===== config.mk =====
export PLATFORM = asap7
export DESIGN_NAME = osc_multi
export DESIGN_NICKNAME = d
export VERILOG_FILES = /design/src/rtl/osc_multi.sv
export SDC_FILE = /design/constraint.sdc
export NUM_CORES = 1
export LEC_CHECK = 0
export BUFFER_PORTS_ARGS = -buffer_cell BUFx2_ASAP7_75t_R
export CORE_MARGIN = 1
export CORE_UTILIZATION = 60
export CORNER = TC
export DETAILED_ROUTE_END_ITERATION = 8
export PLACE_DENSITY = 0.89
export RECOVER_POWER = 50
export SYNTH_ARGS = -nofsm -noshare
export SYNTH_HDL_FRONTEND = slang
export SYNTH_SLANG_ARGS = --single-unit

===== constraint.sdc =====
# times in ps, capacitances in fF
create_clock -name clk -period 665 [get_ports clk]
set_input_delay 133 -clock clk [delete_from_list [all_inputs] [get_ports clk]]
set_output_delay 133 -clock clk [all_outputs]
set_load 0.5 [all_outputs]

===== src/rtl/osc_multi.sv =====
// osc_multi: phase-accumulator (DDS) oscillator, one instance per voice.
// Frequency in Hz is turned into a phase increment by a serial restoring
// divider, so no combinational divide sits in the sample path. Produces
// square/pulse, sawtooth or triangle samples in two's complement, and a wrap
// pulse once per period.
module osc_multi #(
    parameter int unsigned CLK_HZ = 1000000,
    parameter int unsigned FREQ_W = 12,
    parameter int unsigned ACC_W  = 32,
    parameter int unsigned SIG_W  = 16,
    parameter int unsigned DUTY_W = 8
) (
    input  logic              clk,
    input  logic              rst,
    input  logic              en,
    input  logic [FREQ_W-1:0] freq,
    input  logic [1:0]        mode,
    input  logic [DUTY_W-1:0] duty,
    output logic [SIG_W-1:0]  sig,
    output logic              wrap,
    output logic              busy
);

    // Numerator is freq * 2^ACC_W; one quotient bit is resolved per cycle.
    localparam int unsigned NUM_W = FREQ_W + ACC_W;
    // Partial remainder stays below CLK_HZ, so one extra bit holds the shifted value.
    localparam int unsigned REM_W = $clog2(CLK_HZ) + 1;
    localparam int unsigned CNT_W = $clog2(NUM_W + 1);

    localparam logic [REM_W:0]   DIVISOR = (REM_W + 1)'(CLK_HZ);
    localparam logic [CNT_W-1:0] LAST_STEP = CNT_W'(NUM_W - 1);

    // Symmetric full-scale levels for the pulse wave (+max and -max, never -2^(SIG_W-1)).
    localparam logic [SIG_W-1:0] SIG_POS = {1'b0, {(SIG_W - 1){1'b1}}};
    localparam logic [SIG_W-1:0] SIG_NEG = {1'b1, {(SIG_W - 2){1'b0}}, 1'b1};

    localparam logic [1:0] MODE_PULSE = 2'd0;
    localparam logic [1:0] MODE_SAW   = 2'd1;
    localparam logic [1:0] MODE_TRI   = 2'd2;

    typedef enum logic {
        S_IDLE,
        S_DIV
    } state_t;

    state_t            state;
    state_t            state_nxt;
    logic [FREQ_W-1:0] freq_lat;
    logic [FREQ_W-1:0] freq_lat_nxt;
    logic [NUM_W-1:0]  num;
    logic [NUM_W-1:0]  num_nxt;
    logic [REM_W-1:0]  rem;
    logic [REM_W-1:0]  rem_nxt;
    logic [ACC_W-1:0]  quo;
    logic [ACC_W-1:0]  quo_nxt;
    logic [CNT_W-1:0]  cnt;
    logic [CNT_W-1:0]  cnt_nxt;
    logic [ACC_W-1:0]  inc;
    logic [ACC_W-1:0]  inc_nxt;
    logic              busy_nxt;

    logic [REM_W:0]    rem_sh_c;
    logic              ge_c;

    logic [ACC_W-1:0]  phase;
    logic [ACC_W:0]    acc_sum_c;
    logic [SIG_W-1:0]  wave_c;
    logic [SIG_W-1:0]  p_top_c;
    logic [SIG_W-1:0]  t_c;
    logic [SIG_W-1:0]  tri_v_c;
    logic [DUTY_W-1:0] duty_cmp_c;

    // Divider state and datapath registers.
    always_ff @(posedge clk or posedge rst) begin
        if (rst) begin
            state    <= S_IDLE;
            freq_lat <= '0;
            num      <= '0;
            rem      <= '0;
            quo      <= '0;
            cnt      <= '0;
            inc      <= '0;
            busy     <= 1'b0;
        end else begin
            state    <= state_nxt;
            freq_lat <= freq_lat_nxt;
            num      <= num_nxt;
            rem      <= rem_nxt;
            quo      <= quo_nxt;
            cnt      <= cnt_nxt;
            inc      <= inc_nxt;
            busy     <= busy_nxt;
        end
    end

    // Divider next-state: latch a new freq in IDLE, then restoring shift-subtract.
    always_comb begin
        state_nxt    = state;
        freq_lat_nxt = freq_lat;
        num_nxt      = num;
        rem_nxt      = rem;
        quo_nxt      = quo;
        cnt_nxt      = cnt;
        inc_nxt      = inc;
        busy_nxt     = busy;

        rem_sh_c = {rem, num[NUM_W-1]};
        ge_c     = (rem_sh_c >= DIVISOR);

        case (state)
            S_IDLE: begin
                if (freq != freq_lat) begin
                    freq_lat_nxt = freq;
                    num_nxt      = {freq, ACC_W'(0)};
                    rem_nxt      = '0;
                    quo_nxt      = '0;
                    cnt_nxt      = '0;
                    busy_nxt     = 1'b1;
                    state_nxt    = S_DIV;
                end
            end
            S_DIV: begin
                num_nxt = num << 1;
                rem_nxt = ge_c ? REM_W'(rem_sh_c - DIVISOR) : REM_W'(rem_sh_c);
                // Only the low ACC_W quotient bits are ever used, so older bits fall off.
                quo_nxt = ACC_W'({quo, ge_c});
                cnt_nxt = cnt + CNT_W'(1);
                if (cnt == LAST_STEP) begin
                    inc_nxt   = quo_nxt;
                    busy_nxt  = 1'b0;
                    state_nxt = S_IDLE;
                end
            end
            default: begin
                state_nxt = S_IDLE;
            end
        endcase
    end

    // Wave shaping from the current phase.
    always_comb begin
        acc_sum_c  = {1'b0, phase} + {1'b0, inc};
        p_top_c    = phase[ACC_W-1 -: SIG_W];
        t_c        = phase[ACC_W-2 -: SIG_W];
        duty_cmp_c = phase[ACC_W-1 -: DUTY_W];
        // Rising half uses the folded phase directly, falling half its complement.
        tri_v_c    = phase[ACC_W-1] ? ~t_c : t_c;
        wave_c     = '0;

        case (mode)
            MODE_PULSE: wave_c = (duty_cmp_c < duty) ? SIG_POS : SIG_NEG;
            MODE_SAW:   wave_c = {~p_top_c[SIG_W-1], p_top_c[SIG_W-2:0]};
            MODE_TRI:   wave_c = {~tri_v_c[SIG_W-1], tri_v_c[SIG_W-2:0]};
            default:    wave_c = '0;
        endcase
    end

    // Phase accumulator, wrap pulse and registered sample; gate low clears all three.
    always_ff @(posedge clk or posedge rst) begin
        if (rst) begin
            phase <= '0;
            wrap  <= 1'b0;
            sig   <= '0;
        end else if (!en) begin
            phase <= '0;
            wrap  <= 1'b0;
            sig   <= '0;
        end else begin
            phase <= acc_sum_c[ACC_W-1:0];
            wrap  <= acc_sum_c[ACC_W];
            sig   <= wave_c;
        end
    end

endmodule


# Yosys cells after proc, flatten, opt, wreduce, memory -nomap -nowiden
# Index checks and enable logic that the tools add are counted.
totals:
  reg_bits: 197
  input_bits: 25
  output_inout_bits: 18
  word_cells: 51
classes:
  addsub: 3
  magnitude_cmp: 2
  n_eq_ne: 6
  n_mux: 21
  n_bitwise: 4
  n_reduce_logical: 4
ops:
  columns: ["op", "n"]
  rows:
  - ["$pmux 44 s2", 1]
  - ["$pmux 31 s2", 1]
  - ["$mux 16", 3]
  - ["$pmux 16 s3", 1]
  - ["$mux 44", 1]
  - ["$mux 21", 2]
  - ["$pmux 21 s2", 1]
  - ["$add 32x32->33", 1]
  - ["$mux 32", 1]
  - ["$mux 31", 1]
  - ["$ge 22x20->1 const B", 1]
  - ["$sub 21x20->21 const B", 1]
  - ["$not 16->16", 1]
  - ["$ne 12x12->1", 1]
  - ["$pmux 6 s2", 1]
  - ["$lt 8x8->1", 1]
  - ["$add 6x1->6 const B", 1]
  - ["$eq 6x6->1 const B", 1]
  - ["$mux 6", 1]
  - ["$reduce_and 2->1", 3]
  - ["$mux 1", 5]
  - ["$pmux 1 s2", 2]
  - ["$not 1->1", 3]
  - ["$eq 2x1->1 const B", 1]
  - ["4 further kinds", 4]

# Depth between registers and ports, before layout
# Gate-level depths: netlist of run 1.
logic_depth:
  word_depth: 5
  depth_mapped: 9
  ltp_nobuf: 9

# Worst setup path before layout of run 1
# Ideal clock, no wire load.
synth_path:
  path_type: "input to register"
  startpoint: "in freq[7]"
  endpoint: "reg quo[20]"
  setup_ps: 28.6
  t_arrival_ps: 372.5
  required_time_ps: 636.4
  slack_ps: 263.9
  path_stages: 9
  path_buffers: 3
  cell_sequence: "XNOR2x1 -> OR4x1 -> OR5x1 -> OR5x1 -> BUFx6f -> BUFx12f -> BUFx6f -> OR3x1 -> OAI21x1"
synth_via:
  elab_chain_len: 2
synth_lines:
  columns: ["item", "line_no", "text"]
  rows:
  - ["start: declaration", "16", "input logic [FREQ_W-1:0] freq,"]
  - ["$ne 12x12->1", "112", "if (freq != freq_lat) begin"]
  - ["$ne 2x2->1 (no source line)", null, null]
  - ["end signal: assignment", "89", "quo <= quo_nxt;"]
  - ["end: declaration", "54", "logic [ACC_W-1:0] quo;"]
# Every way passes these cells.
# A chain may end at the register's enable or synchronous reset.

# Worst setup path in the final report of run 1
layout_path:
  startpoint: "reg freq_lat[4]"
  endpoint: "reg num[33]"
layout_via:
  elab_chain_len: 2
layout_lines:
  columns: ["item", "line_no", "text"]
  rows:
  - ["start: declaration", "48", "logic [FREQ_W-1:0] freq_lat;"]
  - ["start signal: assignment", "86", "freq_lat <= freq_lat_nxt;"]
  - ["$ne 12x12->1", "112", null]
  - ["$ne 2x2->1 (no source line)", null, null]
  - ["end signal: assignment", "87", "num <= num_nxt;"]
  - ["end: declaration", "50", "logic [NUM_W-1:0] num;"]
# Every way passes these cells.

==> results.tsv, run 1 <==
stage	metric	value	unit
cts	Worst-Skew Late Latency	88	ps
synth	Top FF cell, synth	DFFASRHQNx1	
place	placed cell count	1286	
routing	drt total wl	2600	um
routing	drt initial violations	268	
worst_hold_path	hold crit path type	flop to flop	
cts	Post-CTS Setup Bufs	0	
synth	Synth Cell Area	154	um2
cts	CTS Buf Count	17	
synth	asr flop ratio synth	100	%
routing	Initial DRT Pass Iterations	4	
timing	worst relative slew slack	19.7	%
synth	syn avg cell area	0.152	um2
global_routing	first-pass GRT wire length	4290	um
routing	routed len/inst	1.97	um
routing	routed vias	9929	
floorplan	Die Height	18.0	um
synth	Synth area leaders	DFFASRHQNx1, XNOR2x2, XOR2x2, OA21x2, AND2x2	
critical_path	worst path arrival time	499	ps
cts	Hold-fix buffers, CTS	0	
pwr	Peak supply drop	3080	uV
critical_path	Crit. End Element	flop	
global_routing	largest net degree at the start of global routing	107	
cts	CTS tree	built	
pwr	leakage	119	nW
global_routing	vias in the first global route	8862	
global_routing	grt total ovfl	0	
pwr	Cell Pwr Density	8920	nW/um2
timing	Final Slew Violations	0	
place	hpwl dp	1840	um
place	placed cell area	163	um2
global_routing	GRT Total Usage	9.90	%
critical_path	CP Launch Type	flop	
floorplan	starting density of the core	60.7	%
cts	clock-pin slew on the worst setup and hold paths	21	ps
timing	Max Clk Rate	2410	MHz
synth	synth cell count leaders	DFFASRHQNx1, AND2x2, OA21x2, INVx1, OR3x1	
cts	clock sink count	165	
timing	Finish-stage setup viols	0	
timing	Min Hold Slack	50.9	ps
status	outcome	finished, final reports clean	
routing	DR vias/cell	7.53	
synth	register bit total from synthesis	165	
synth	share of the synthesized area in the top cell type	40.5	%
cells_and_area	layout net count	1213	
routing	Routed Antenna Nets	0	
timing	minimum clock period after layout	416	ps
synth	Post-Syn Instances	1016	
cells_and_area	post-route insts no fill	1318	
cells_and_area	fin area	170	um2
floorplan	core area	255	um2
critical_path	crit-path max FO	40	
place	final RePlAce weighted congestion	0.609	
run	total of max-cap violations	0	
synth	most common cell in the synthesized netlist	DFFASRHQNx1	
synth	Synth cell types	44	
timing	final hold vios	0	
critical_path	Worst EP required	748	ps
cells_and_area	Ant. Diodes	0	
synth	largest area contributor in the netlist	DFFASRHQNx1	
timing	RSZ-0062 raised after global routing	no	
cts	Max clock buf depth	2	
routing	Post-route DRC	0	
floorplan	I/O pins	43	
floorplan	num rows	59	
timing	Final TNS setup	0	ps
floorplan	Die ar.	326	um2
cts	Root Buffer	BUFx4	
timing	Layout Skew	7.27	ps
place	PortBufs	42	
timing	worst slew pin tran	257	ps
floorplan	die width	18.0	um
synth	sequential share of the synthesized area	40.5	%
cts	CTS H-tree depth	4	
cells_and_area	Area Overhead vs Synth	10.1	%
cells_and_area	ratio of cells with drive above 1 in the final layout	35.7	%
critical_path	CP Class	flop to flop	
timing	Tcrit/Tclk final	62.5	%
synth	YS warnings	1	
cts	post_cts resized	0	
## cells by family after synthesis
logic type	share of synthesized area, %
simple gates	17.6
other cells	0.0283
xor+xnor	11.4
buf+inv	5.45
flops	40.5
compound gates	23.7
fa+ha+maj	1.32
## worst paths after layout
| path | cells past startpoint | slack [ps] | to | start |
|---|---|---|---|---|
| max | 8 | 249 | num[33] | freq_lat[4] |
| min | 1 | 51 | rem[5] | rem[4] |
| max reg2reg | 8 | 249 | num[33] | freq_lat[4] |
| min reg2reg | 1 | 51 | rem[5] | rem[4] |
| max in group asynchronous | 3 | 346 | phase[10] | rst |
| min in group asynchronous | 2 | 93 | cnt[3] | rst |
## routing by layer
metal	routed length (um)	up-vias	track usage, %	part of all wire, %
M3	1380	596	21.0	53
M5	33	0	1.62	1.3
M2	922	5605	23.2	35
M6	0	0	0	0
M4	263	35	2.61	10
M1	-	3693	-	-
M7	0	-	0	0
## registers in the layout (all words and copies together) (netlist names)
register / count
quo: 31
rem: 21
busy: 1
num: 12
phase: 32
state: 1
sig: 16
inc: 32
wrap: 1
freq_lat: 12
cnt: 6
## through the flow
stage | power (W) | setup slack (ps) | util, %
CTS | 0.00152 | 252 | 66.8
floorplan | 0.00119 | 82.9 | -
detailed placement | 0.00125 | 176 | 64.1
global route | 0.00157 | 239 | 66.8
finish | 0.00152 | 249 | 66.8
global placement | 0.00123 | 180 | 64.1
## where the power goes
group / leakage (nW) / internal, W / total [W] / switching, W
sequential: 26.8 / 0.000419 / 0.000590 / 0.000171
clock: 7.86 / 0.000126 / 0.000271 / 0.000145
combinational: 84.7 / 0.000382 / 0.000657 / 0.000275
total: 119 / 0.000927 / 0.00152 / 0.000590
## critical path, cell delays in order, from the launching register on
cell and delay (ps):
DFFASRHQNx1 75, XNOR2x1 30, OR4x1 38, OR5x1 37
OR5x1 69, BUFx3 60, OR2x2 39, OA211x2 35
AO21x1 24
## placed cells by master, fill, tap and decap left out, types with 16 or more instances in the layout
| cell | n |
|---|---|
| INVx1 | 61 |
| OR2x2 | 36 |
| NOR2x1 | 20 |
| AO21x1 | 36 |
| BUFx10 | 16 |
| TIEHIx1 | 165 |
| XNOR2x2 | 53 |
| DFFASRHQNx1 | 165 |
| BUFx2 | 43 |
| NAND2x1 | 55 |
| XOR2x2 | 48 |
| OA21x2 | 65 |
| OAI21x1 | 51 |
| OR4x1 | 16 |
| AND2x2 | 74 |
| OA211x2 | 29 |
| OR3x1 | 56 |
| AO22x1 | 20 |
| OAI22x1 | 19 |
| AND3x1 | 17 |
| AOI21x1 | 47 |
## layout make-up
cell class                 count  area, um2
tie                          165       7.22
clock inverter                15       3.60
tap                          118       3.44
clock buffer                  17       3.37
multi-input combinational    727       83.5
timing repair buffer          48       3.63
sequential                   165       62.5
inverter                      63       2.81
fill                        1181       84.5
(Power assumes the default switching activity.)
==> run 2: changes to the inputs <==
--- a/config.mk
+++ b/config.mk
@@ -5,12 +5,13 @@
 export SDC_FILE = /design/constraint.sdc
 export NUM_CORES = 1
 export LEC_CHECK = 0
+export ABC_AREA = 1
 export BUFFER_PORTS_ARGS = -buffer_cell BUFx2_ASAP7_75t_R
 export CORE_MARGIN = 1
-export CORE_UTILIZATION = 60
+export CORE_UTILIZATION = 57
 export CORNER = TC
 export DETAILED_ROUTE_END_ITERATION = 8
-export PLACE_DENSITY = 0.89
+export PLACE_DENSITY = 0.88
 export RECOVER_POWER = 50
 export SYNTH_ARGS = -nofsm -noshare
 export SYNTH_HDL_FRONTEND = slang
==> constraint.sdc (replaced) <==
# times in ps, capacitances in fF
create_clock -name clk -period 360 [get_ports clk]
set_input_delay 72 -clock clk [delete_from_list [all_inputs] [get_ports clk]]
set_output_delay 72 -clock clk [all_outputs]
set_load 0.5 [all_outputs]
==> run 2 against run 1 <==
Net effect: the flow now finishes with violations (max-capacitance violations, max-slew violations); synthesized cell count is 19% higher; final cell count is 18% higher; via count is 11% higher; register-to-register slack worse by 230 ps; first-iteration DRC count is 2.6% higher; utilization is 3.0 points lower; highest routed layer unchanged.
==> results.tsv, run 2 <==
stage	metric	value	unit
status	outcome	finished with violations	
status	failing checks	max-capacitance violations, max-slew violations	
cells_and_area	most frequent cells in the layout	DFFASRHQNx1, TIEHIx1, NOR2x1, INVx1, AOI21x1	
global_routing	vias in the first global route	10300	
worst_hold_path	hold crit path type	input port to flop	
global_routing	GRT Total Usage	10.6	%
floorplan	core area	290	um2
global_routing	first-pass GRT wire length	5020	um
cells_and_area	Fillers	1327	
pwr	Power Total	0.00279	W
synth	sequential share of the synthesized area	37.4	%
timing	minimum clock period after layout	336	ps
synth	syn avg cell area	0.138	um2
routing	drt total wl	3030	um
critical_path	crit-path max FO	4	
synth	share of the synthesized area in the top cell type	37.4	%
place	PortBufs	42	
run	total of max-cap violations	1	
cells_and_area	Area Overhead vs Synth	10.9	%
timing	final hold vios	0	
timing	Final TNS setup	0	ps
cts	CTS H-tree depth	4	
timing	Final Slew Violations	53	
routing	M2 Wirelength	1030	um
place	hpwl dp	2400	um
routing	routed vias	11000	
synth	Synth area leaders	DFFASRHQNx1, AOI21x1, NOR2x1, OAI21x1, NAND2x1	
cells_and_area	ratio of cells with drive above 1 in the final layout	21.2	%
floorplan	starting density of the core	57.5	%
critical_path	CP Launch Type	flop	
floorplan	I/O pins	43	
cts	Worst-Skew Late Latency	88	ps
cts	clock-pin slew on the worst setup and hold paths	19	ps
pwr	Seq pwr share	35.7	%
timing	Layout Skew	6.95	ps
cells_and_area	storage element area	62.5	um2
routing	routed len/inst	1.95	um
floorplan	die width	19.1	um
pwr	switching part of the total	41.3	%
routing	Post-route DRC	0	
synth	Post-Syn Instances	1210	
global_routing	grt total ovfl	0	
cells_and_area	biggest regs	inc: 32 flops, phase: 32 flops, quo: 31 flops	
critical_path	worst path arrival time	402	ps
routing	Routed Antenna Nets	0	
global_routing	largest net degree at the start of global routing	53	
routing	M3 WL	1640	um
routing	drt initial violations	275	
pwr	Psw	0.00116	W
pwr	Cell Pwr Density	15100	nW/um2
routing	DR vias/cell	7.07	
synth	synth cell count leaders	DFFASRHQNx1, NOR2x1, INVx1, AOI21x1, NAND2x1	
timing	worst slew pin tran	446	ps
cells_and_area	Ant. Diodes	0	
synth	asr flop ratio synth	100	%
routing	M4 WL post-DR	312	um
timing	final worst slack	23.9	ps
place	placed cell area	180	um2
synth	most common cell in the synthesized netlist	DFFASRHQNx1	
timing	RSZ-0062 raised after global routing	no	
critical_path	Crit. End Element	flop	
critical_path	cells along the critical path	INVx1 > FAx1 > INVx1 > NAND2x1 > NOR2x1 > OAI21x1 > OAI21x1 > AOI21x1 > XOR2x2 > NOR2x1	
timing	Max Clk Rate	2970	MHz
routing	Initial DRT Pass Iterations	4	
floorplan	Die Height	19.1	um
pwr	internal power	0.00164	W
pwr	Peak supply drop	5900	uV
timing	worst relative slew slack	-39.4	%
cts	Post-CTS Setup Bufs	0	
synth	YS warnings	1	
pwr	Comb pwr share	46.9	%
timing	Finish-stage setup viols	0	
cts	Max clock buf depth	2	
cts	Root Buffer	BUFx4	
timing	Min Hold Slack	7.50	ps
cts	clock sink count	165	
cts	CTS tree	built	
synth	Top FF cell, synth	DFFASRHQNx1	
critical_path	Worst EP required	425	ps
synth	Synth cell types	38	
cts	Hold-fix buffers, CTS	0	
critical_path	slowest cell delay on critical path	69	ps
cts	CTS Buf Count	17	
pwr	leakage	134	nW
floorplan	num rows	63	
synth	Synth Cell Area	167	um2
synth	largest area contributor in the netlist	DFFASRHQNx1	
synth	register bit total from synthesis	165	
cells_and_area	fin area	185	um2
timing	Tcrit/Tclk final	93.4	%
cells_and_area	area of the multi-input gates	91.9	um2
critical_path	CP Class	flop to flop	
place	dpl ws	28.0	ps
place	final RePlAce weighted congestion	0.611	
cts	post_cts resized	0	
critical_path	Critical-path top delay cell	DFFASRHQNx1	
cells_and_area	layout net count	1440	
floorplan	Die ar.	365	um2
pwr	Clock Power Share	17.4	%
-- run 2: cell types whose count changed after synthesis, moves of 19 or more --
| cell | before | now |
|---|---|---|
| NOR2x1 | 20 | 151 |
| INVx1 | 63 | 143 |
| AOI21x1 | 47 | 119 |
| OAI21x1 | 51 | 106 |
| NAND2x1 | 55 | 108 |
| AND2x2 | 74 | 30 |
| OA21x2 | 65 | 26 |
| OR3x1 | 56 | 20 |
| OR2x2 | 36 | 6 |
| OA211x2 | 29 | 1 |
| OAI22x1 | 19 | 43 |
| AO21x1 | 36 | 57 |
| AO22x1 | 20 | 1 |
-- run 2: power groups by stage --
stage / Combinational, W / Clock (W) / Sequential (W)
floorplan: 0.00123 / 0 / 0.000952
global placement: 0.00128 / 0 / 0.00100
detailed placement: 0.00130 / 0 / 0.00101
CTS: 0.00131 / 0.000488 / 0.000997
global route: 0.00137 / 0.000504 / 0.00101
finish: 0.00131 / 0.000485 / 0.000998
-- run 2: layer usage --
layer / share of wire [%] / track usage, % / vias to the layer above
M7: 0 / 0 / -
M6: 0 / 0 / 0
M5: 1.6 / 1.83 / 0
M4: 10 / 2.17 / 52
M3: 54 / 23.2 / 638
M2: 34 / 24.0 / 6129
M1: - / - / 4156
-- run 2: through the flow --
step | utilization [%] | cells
6_report | 63.8 | 1553
5_1_grt | 63.8 | 1553
4_1_cts | 63.9 | 1553
3_5_place_dp | 61.8 | 1521
3_3_place_gp | 61.8 | 1521
2_1_floorplan | - | 1374
-- run 2: area by class of cell --
type	instances	share of cell area, %
tie	165	3.90
sequential	165	33.8
multi-input combinational	827	49.6
clock buffer	22	2.34
inverter	153	3.70
clock inverter	10	0.882
tap	126	1.98
timing repair buffer	85	3.80
-- run 2: critical path, delay by kind of cell, from the launching register on --
family / cells / cell delay (ps)
compound gates: 3 / 78
xor+xnor: 1 / 30
fa+ha+maj: 1 / 29
buf+inv: 2 / 50
flops: 1 / 69
simple gates: 3 / 57
-- run 2: path summary, 6_finish.rpt --
check	startpoint	end	slack, ps	depth (start not counted)
setup / recovery	phase[1]	phase[18]	24	10
setup reg to reg	phase[1]	phase[18]	24	10
hold / removal	freq[3]	num[35]	7	3
max in group asynchronous	rst	phase[7]	33	3
min in group asynchronous	rst	cnt[2]	100	2
hold reg to reg	quo[0]	quo[1]	53	1
-- run 2: logic make-up (layout without fill, tap and decap cells) --
| logic type | count (synthesis) | after routing | synth area share, % |
|---|---|---|---|
| compound gates | 373 | 373 | 25.9 |
| xor+xnor | 86 | 86 | 8.26 |
| fa+ha+maj | 7 | 7 | 0.594 |
| buf+inv | 217 | 270 | 7.48 |
| flops | 165 | 165 | 37.4 |
| other cells | 1 | 165 | 0.0262 |
| simple gates | 361 | 361 | 20.3 |
==> run 3: changes to the inputs <==
--- a/config.mk
+++ b/config.mk
@@ -7,8 +7,10 @@
 export LEC_CHECK = 0
 export ABC_AREA = 1
 export BUFFER_PORTS_ARGS = -buffer_cell BUFx2_ASAP7_75t_R
+export CELL_PAD_IN_SITES_DETAIL_PLACEMENT = 1
+export CELL_PAD_IN_SITES_GLOBAL_PLACEMENT = 2
 export CORE_MARGIN = 1
-export CORE_UTILIZATION = 57
+export CORE_UTILIZATION = 39
 export CORNER = TC
 export DETAILED_ROUTE_END_ITERATION = 8
 export PLACE_DENSITY = 0.88
==> run 3 against run 2 <==
Net effect: the run still ends with max-capacitance violations, max-slew violations unresolved; sequential share of layout area is 0.42 points lower; combinational power about the same; worst setup slack improved by 1.2 ps; critical path depth is 4 lower; first-iteration DRC count decreased by 49%; routed wire length grew 13%; count of clock-buffer cells in the layout shrank 5; maximum frequency grew 0.34%; sequential power is 0.5% lower; global-route usage shrank 2.1 points.
==> results.tsv, run 3 (same netlist as run 2, synthesis figures left out) <==
stage	metric	value	unit
status	outcome	finished with violations	
status	failing checks	max-capacitance violations, max-slew violations	
cells_and_area	ratio of cells with drive above 1 in the final layout	22.0	%
place	placed cell area	180	um2
run	total of max-cap violations	1	
timing	Final TNS setup	0	ps
critical_path	reg-to-reg critical path startpoint	phase[31]	
cts	CTS H-tree depth	4	
timing	Final Slew Violations	113	
pwr	Comb pwr share	46.9	%
global_routing	vias in the first global route	10600	
worst_hold_path	hold crit path type	input port to flop	
routing	Post-route DRC	0	
routing	M3 WL	1730	um
cells_and_area	area of the multi-input gates	91.9	um2
timing	final worst slack	25.0	ps
pwr	switching part of the total	42.9	%
timing	Finish-stage setup viols	0	
floorplan	Die Height	22.7	um
cts	clock-pin slew on the worst setup and hold paths	20	ps
pwr	leakage	135	nW
cells_and_area	fin area	188	um2
cells_and_area	post-route insts no fill	1593	
worst_hold_path	Hold Path Depth	3	
cells_and_area	biggest regs	inc: 32 flops, phase: 32 flops, quo: 31 flops	
routing	DR vias/cell	6.92	
critical_path	CP Class	flop to flop	
timing	RSZ-0062 raised after global routing	no	
cts	Post-CTS Setup Bufs	0	
routing	routed len/inst	2.15	um
routing	routed vias	11000	
routing	drt initial violations	140	
pwr	Psw	0.00121	W
timing	final hold vios	0	
critical_path	Crit. End Element	flop	
cts	post_cts resized	0	
place	dpl ws	22.5	ps
critical_path	Worst R2R Setup Slack	25	ps
timing	Layout Skew	19.6	ps
cts	CTS tree	built	
cells_and_area	most frequent cells in the layout	DFFASRHQNx1, TIEHIx1, NOR2x1, INVx1, AOI21x1	
pwr	Cell Pwr Density	15000	nW/um2
cts	Hold-fix buffers, CTS	2	
global_routing	grt total ovfl	0	
pwr	Seq pwr share	35.3	%
place	placed cell count	1549	
cts	Worst-Skew Late Latency	99	ps
critical_path	r2r endpoint	sig[14]	
timing	worst relative slew slack	-48.0	%
critical_path	crit-path max FO	19	
cts	Max clock buf depth	2	
routing	Initial DRT Pass Iterations	3	
pwr	Peak supply drop	4390	uV
pwr	Clock Power Share	17.8	%
routing	Routed Antenna Nets	0	
routing	DR top layer	M5	
timing	worst slew pin tran	474	ps
place	hpwl dp	2680	um
cts	Root Buffer	BUFx4	
timing	minimum clock period after layout	335	ps
floorplan	core area	423	um2
worst_hold_path	hold wc startpoint	freq[10]	
floorplan	Die ar.	515	um2
timing	Tcrit/Tclk final	93.1	%
global_routing	largest net degree at the start of global routing	113	
routing	M2 Wirelength	1420	um
floorplan	starting density of the core	39.5	%
pwr	Power Total	0.00281	W
place	final RePlAce weighted congestion	0.578	
cells_and_area	Fillers	2666	
global_routing	GRT Total Usage	8.42	%
cts	CTS Buf Count	17	
pwr	internal power	0.00161	W
routing	M4 WL post-DR	234	um
cells_and_area	layout net count	1454	
timing	Max Clk Rate	2990	MHz
cells_and_area	storage element area	62.5	um2
cells_and_area	Ant. Diodes	0	
floorplan	die width	22.7	um
critical_path	Worst Reg-to-Reg Cells	6	
worst_hold_path	Worst Hold Endpoint	num[42]	
cells_and_area	Area Overhead vs Synth	12.3	%
routing	drt total wl	3430	um
global_routing	first-pass GRT wire length	5520	um
critical_path	Worst EP required	445	ps
place	PortBufs	42	
floorplan	num rows	76	
cts	clock sink count	165	
critical_path	CP Launch Type	flop	
critical_path	worst path arrival time	420	ps
floorplan	I/O pins	43	
## run 3: cell count changes in the layout (fill, tap and decap cells not counted), moves of 3 or more
| cell | delta |
|---|---|
| INVx4 | -3 |
| CKINVDCx8 | +3 |
| BUFx2 | +9 |
| BUFx3 | +6 |
| BUFx10 | -3 |
| INVx8 | +4 |
## run 3: final cells by class
cell class	count	area share, %
Timing Repair Buffer	99	4.31
Clock inverter	15	1.66
Multi-Input combinational cell	827	49.0
Tie cell	165	3.85
Clock buffer	17	1.80
Inverter	153	3.65
Tap cell	152	2.36
Sequential cell	165	33.3
## run 3: critical path, stage by stage, from the launching register on
cell	delay (ps)
DFFASRHQNx1	78
BUFx2	63
MAJx2	48
OAI21x1	12
NOR2x1	18
NAND2x1	74
AOI21x1	23
## run 3: power by group through the flow
stage / combinational [W] / clock (W) / sequential, W
2_1_floorplan: 0.00123 / 0 / 0.000952
3_3_place_gp: 0.00130 / 0 / 0.000999
3_5_place_dp: 0.00132 / 0 / 0.00101
4_1_cts: 0.00132 / 0.000508 / 0.000994
5_1_grt: 0.00139 / 0.000524 / 0.00101
6_report: 0.00132 / 0.000500 / 0.000993
## run 3: worst max-delay path by stage
stage               startpoint        end  slack, ps  depth (start not counted)
finish               phase[31]    sig[14]         25                          6
global route         phase[31]    sig[14]         13                          6
CTS                   phase[1]  phase[14]         24                         10
detailed placement    phase[1]  phase[18]         22                         10
global placement      phase[1]  phase[16]         31                         11
floorplan               inc[1]  phase[14]         36                         10
## run 3: metrics by stage
stage | utilization [%] | hold slack, ps
2_1_floorplan | - | 53.6
3_3_place_gp | 42.6 | 55.8
3_5_place_dp | 42.6 | 56.1
4_1_cts | 44.2 | 0.127
5_1_grt | 44.3 | 1.79
6_report | 44.3 | 6.44
## run 3: per-layer routing
| layer | track usage [%] | vias to the layer above |
|---|---|---|
| M3 | 17.1 | 419 |
| M1 | - | 4184 |
| M7 | 0 | - |
| M5 | 1.59 | 0 |
| M6 | 0 | 0 |
| M2 | 20.6 | 6375 |
| M4 | 1.81 | 43 |
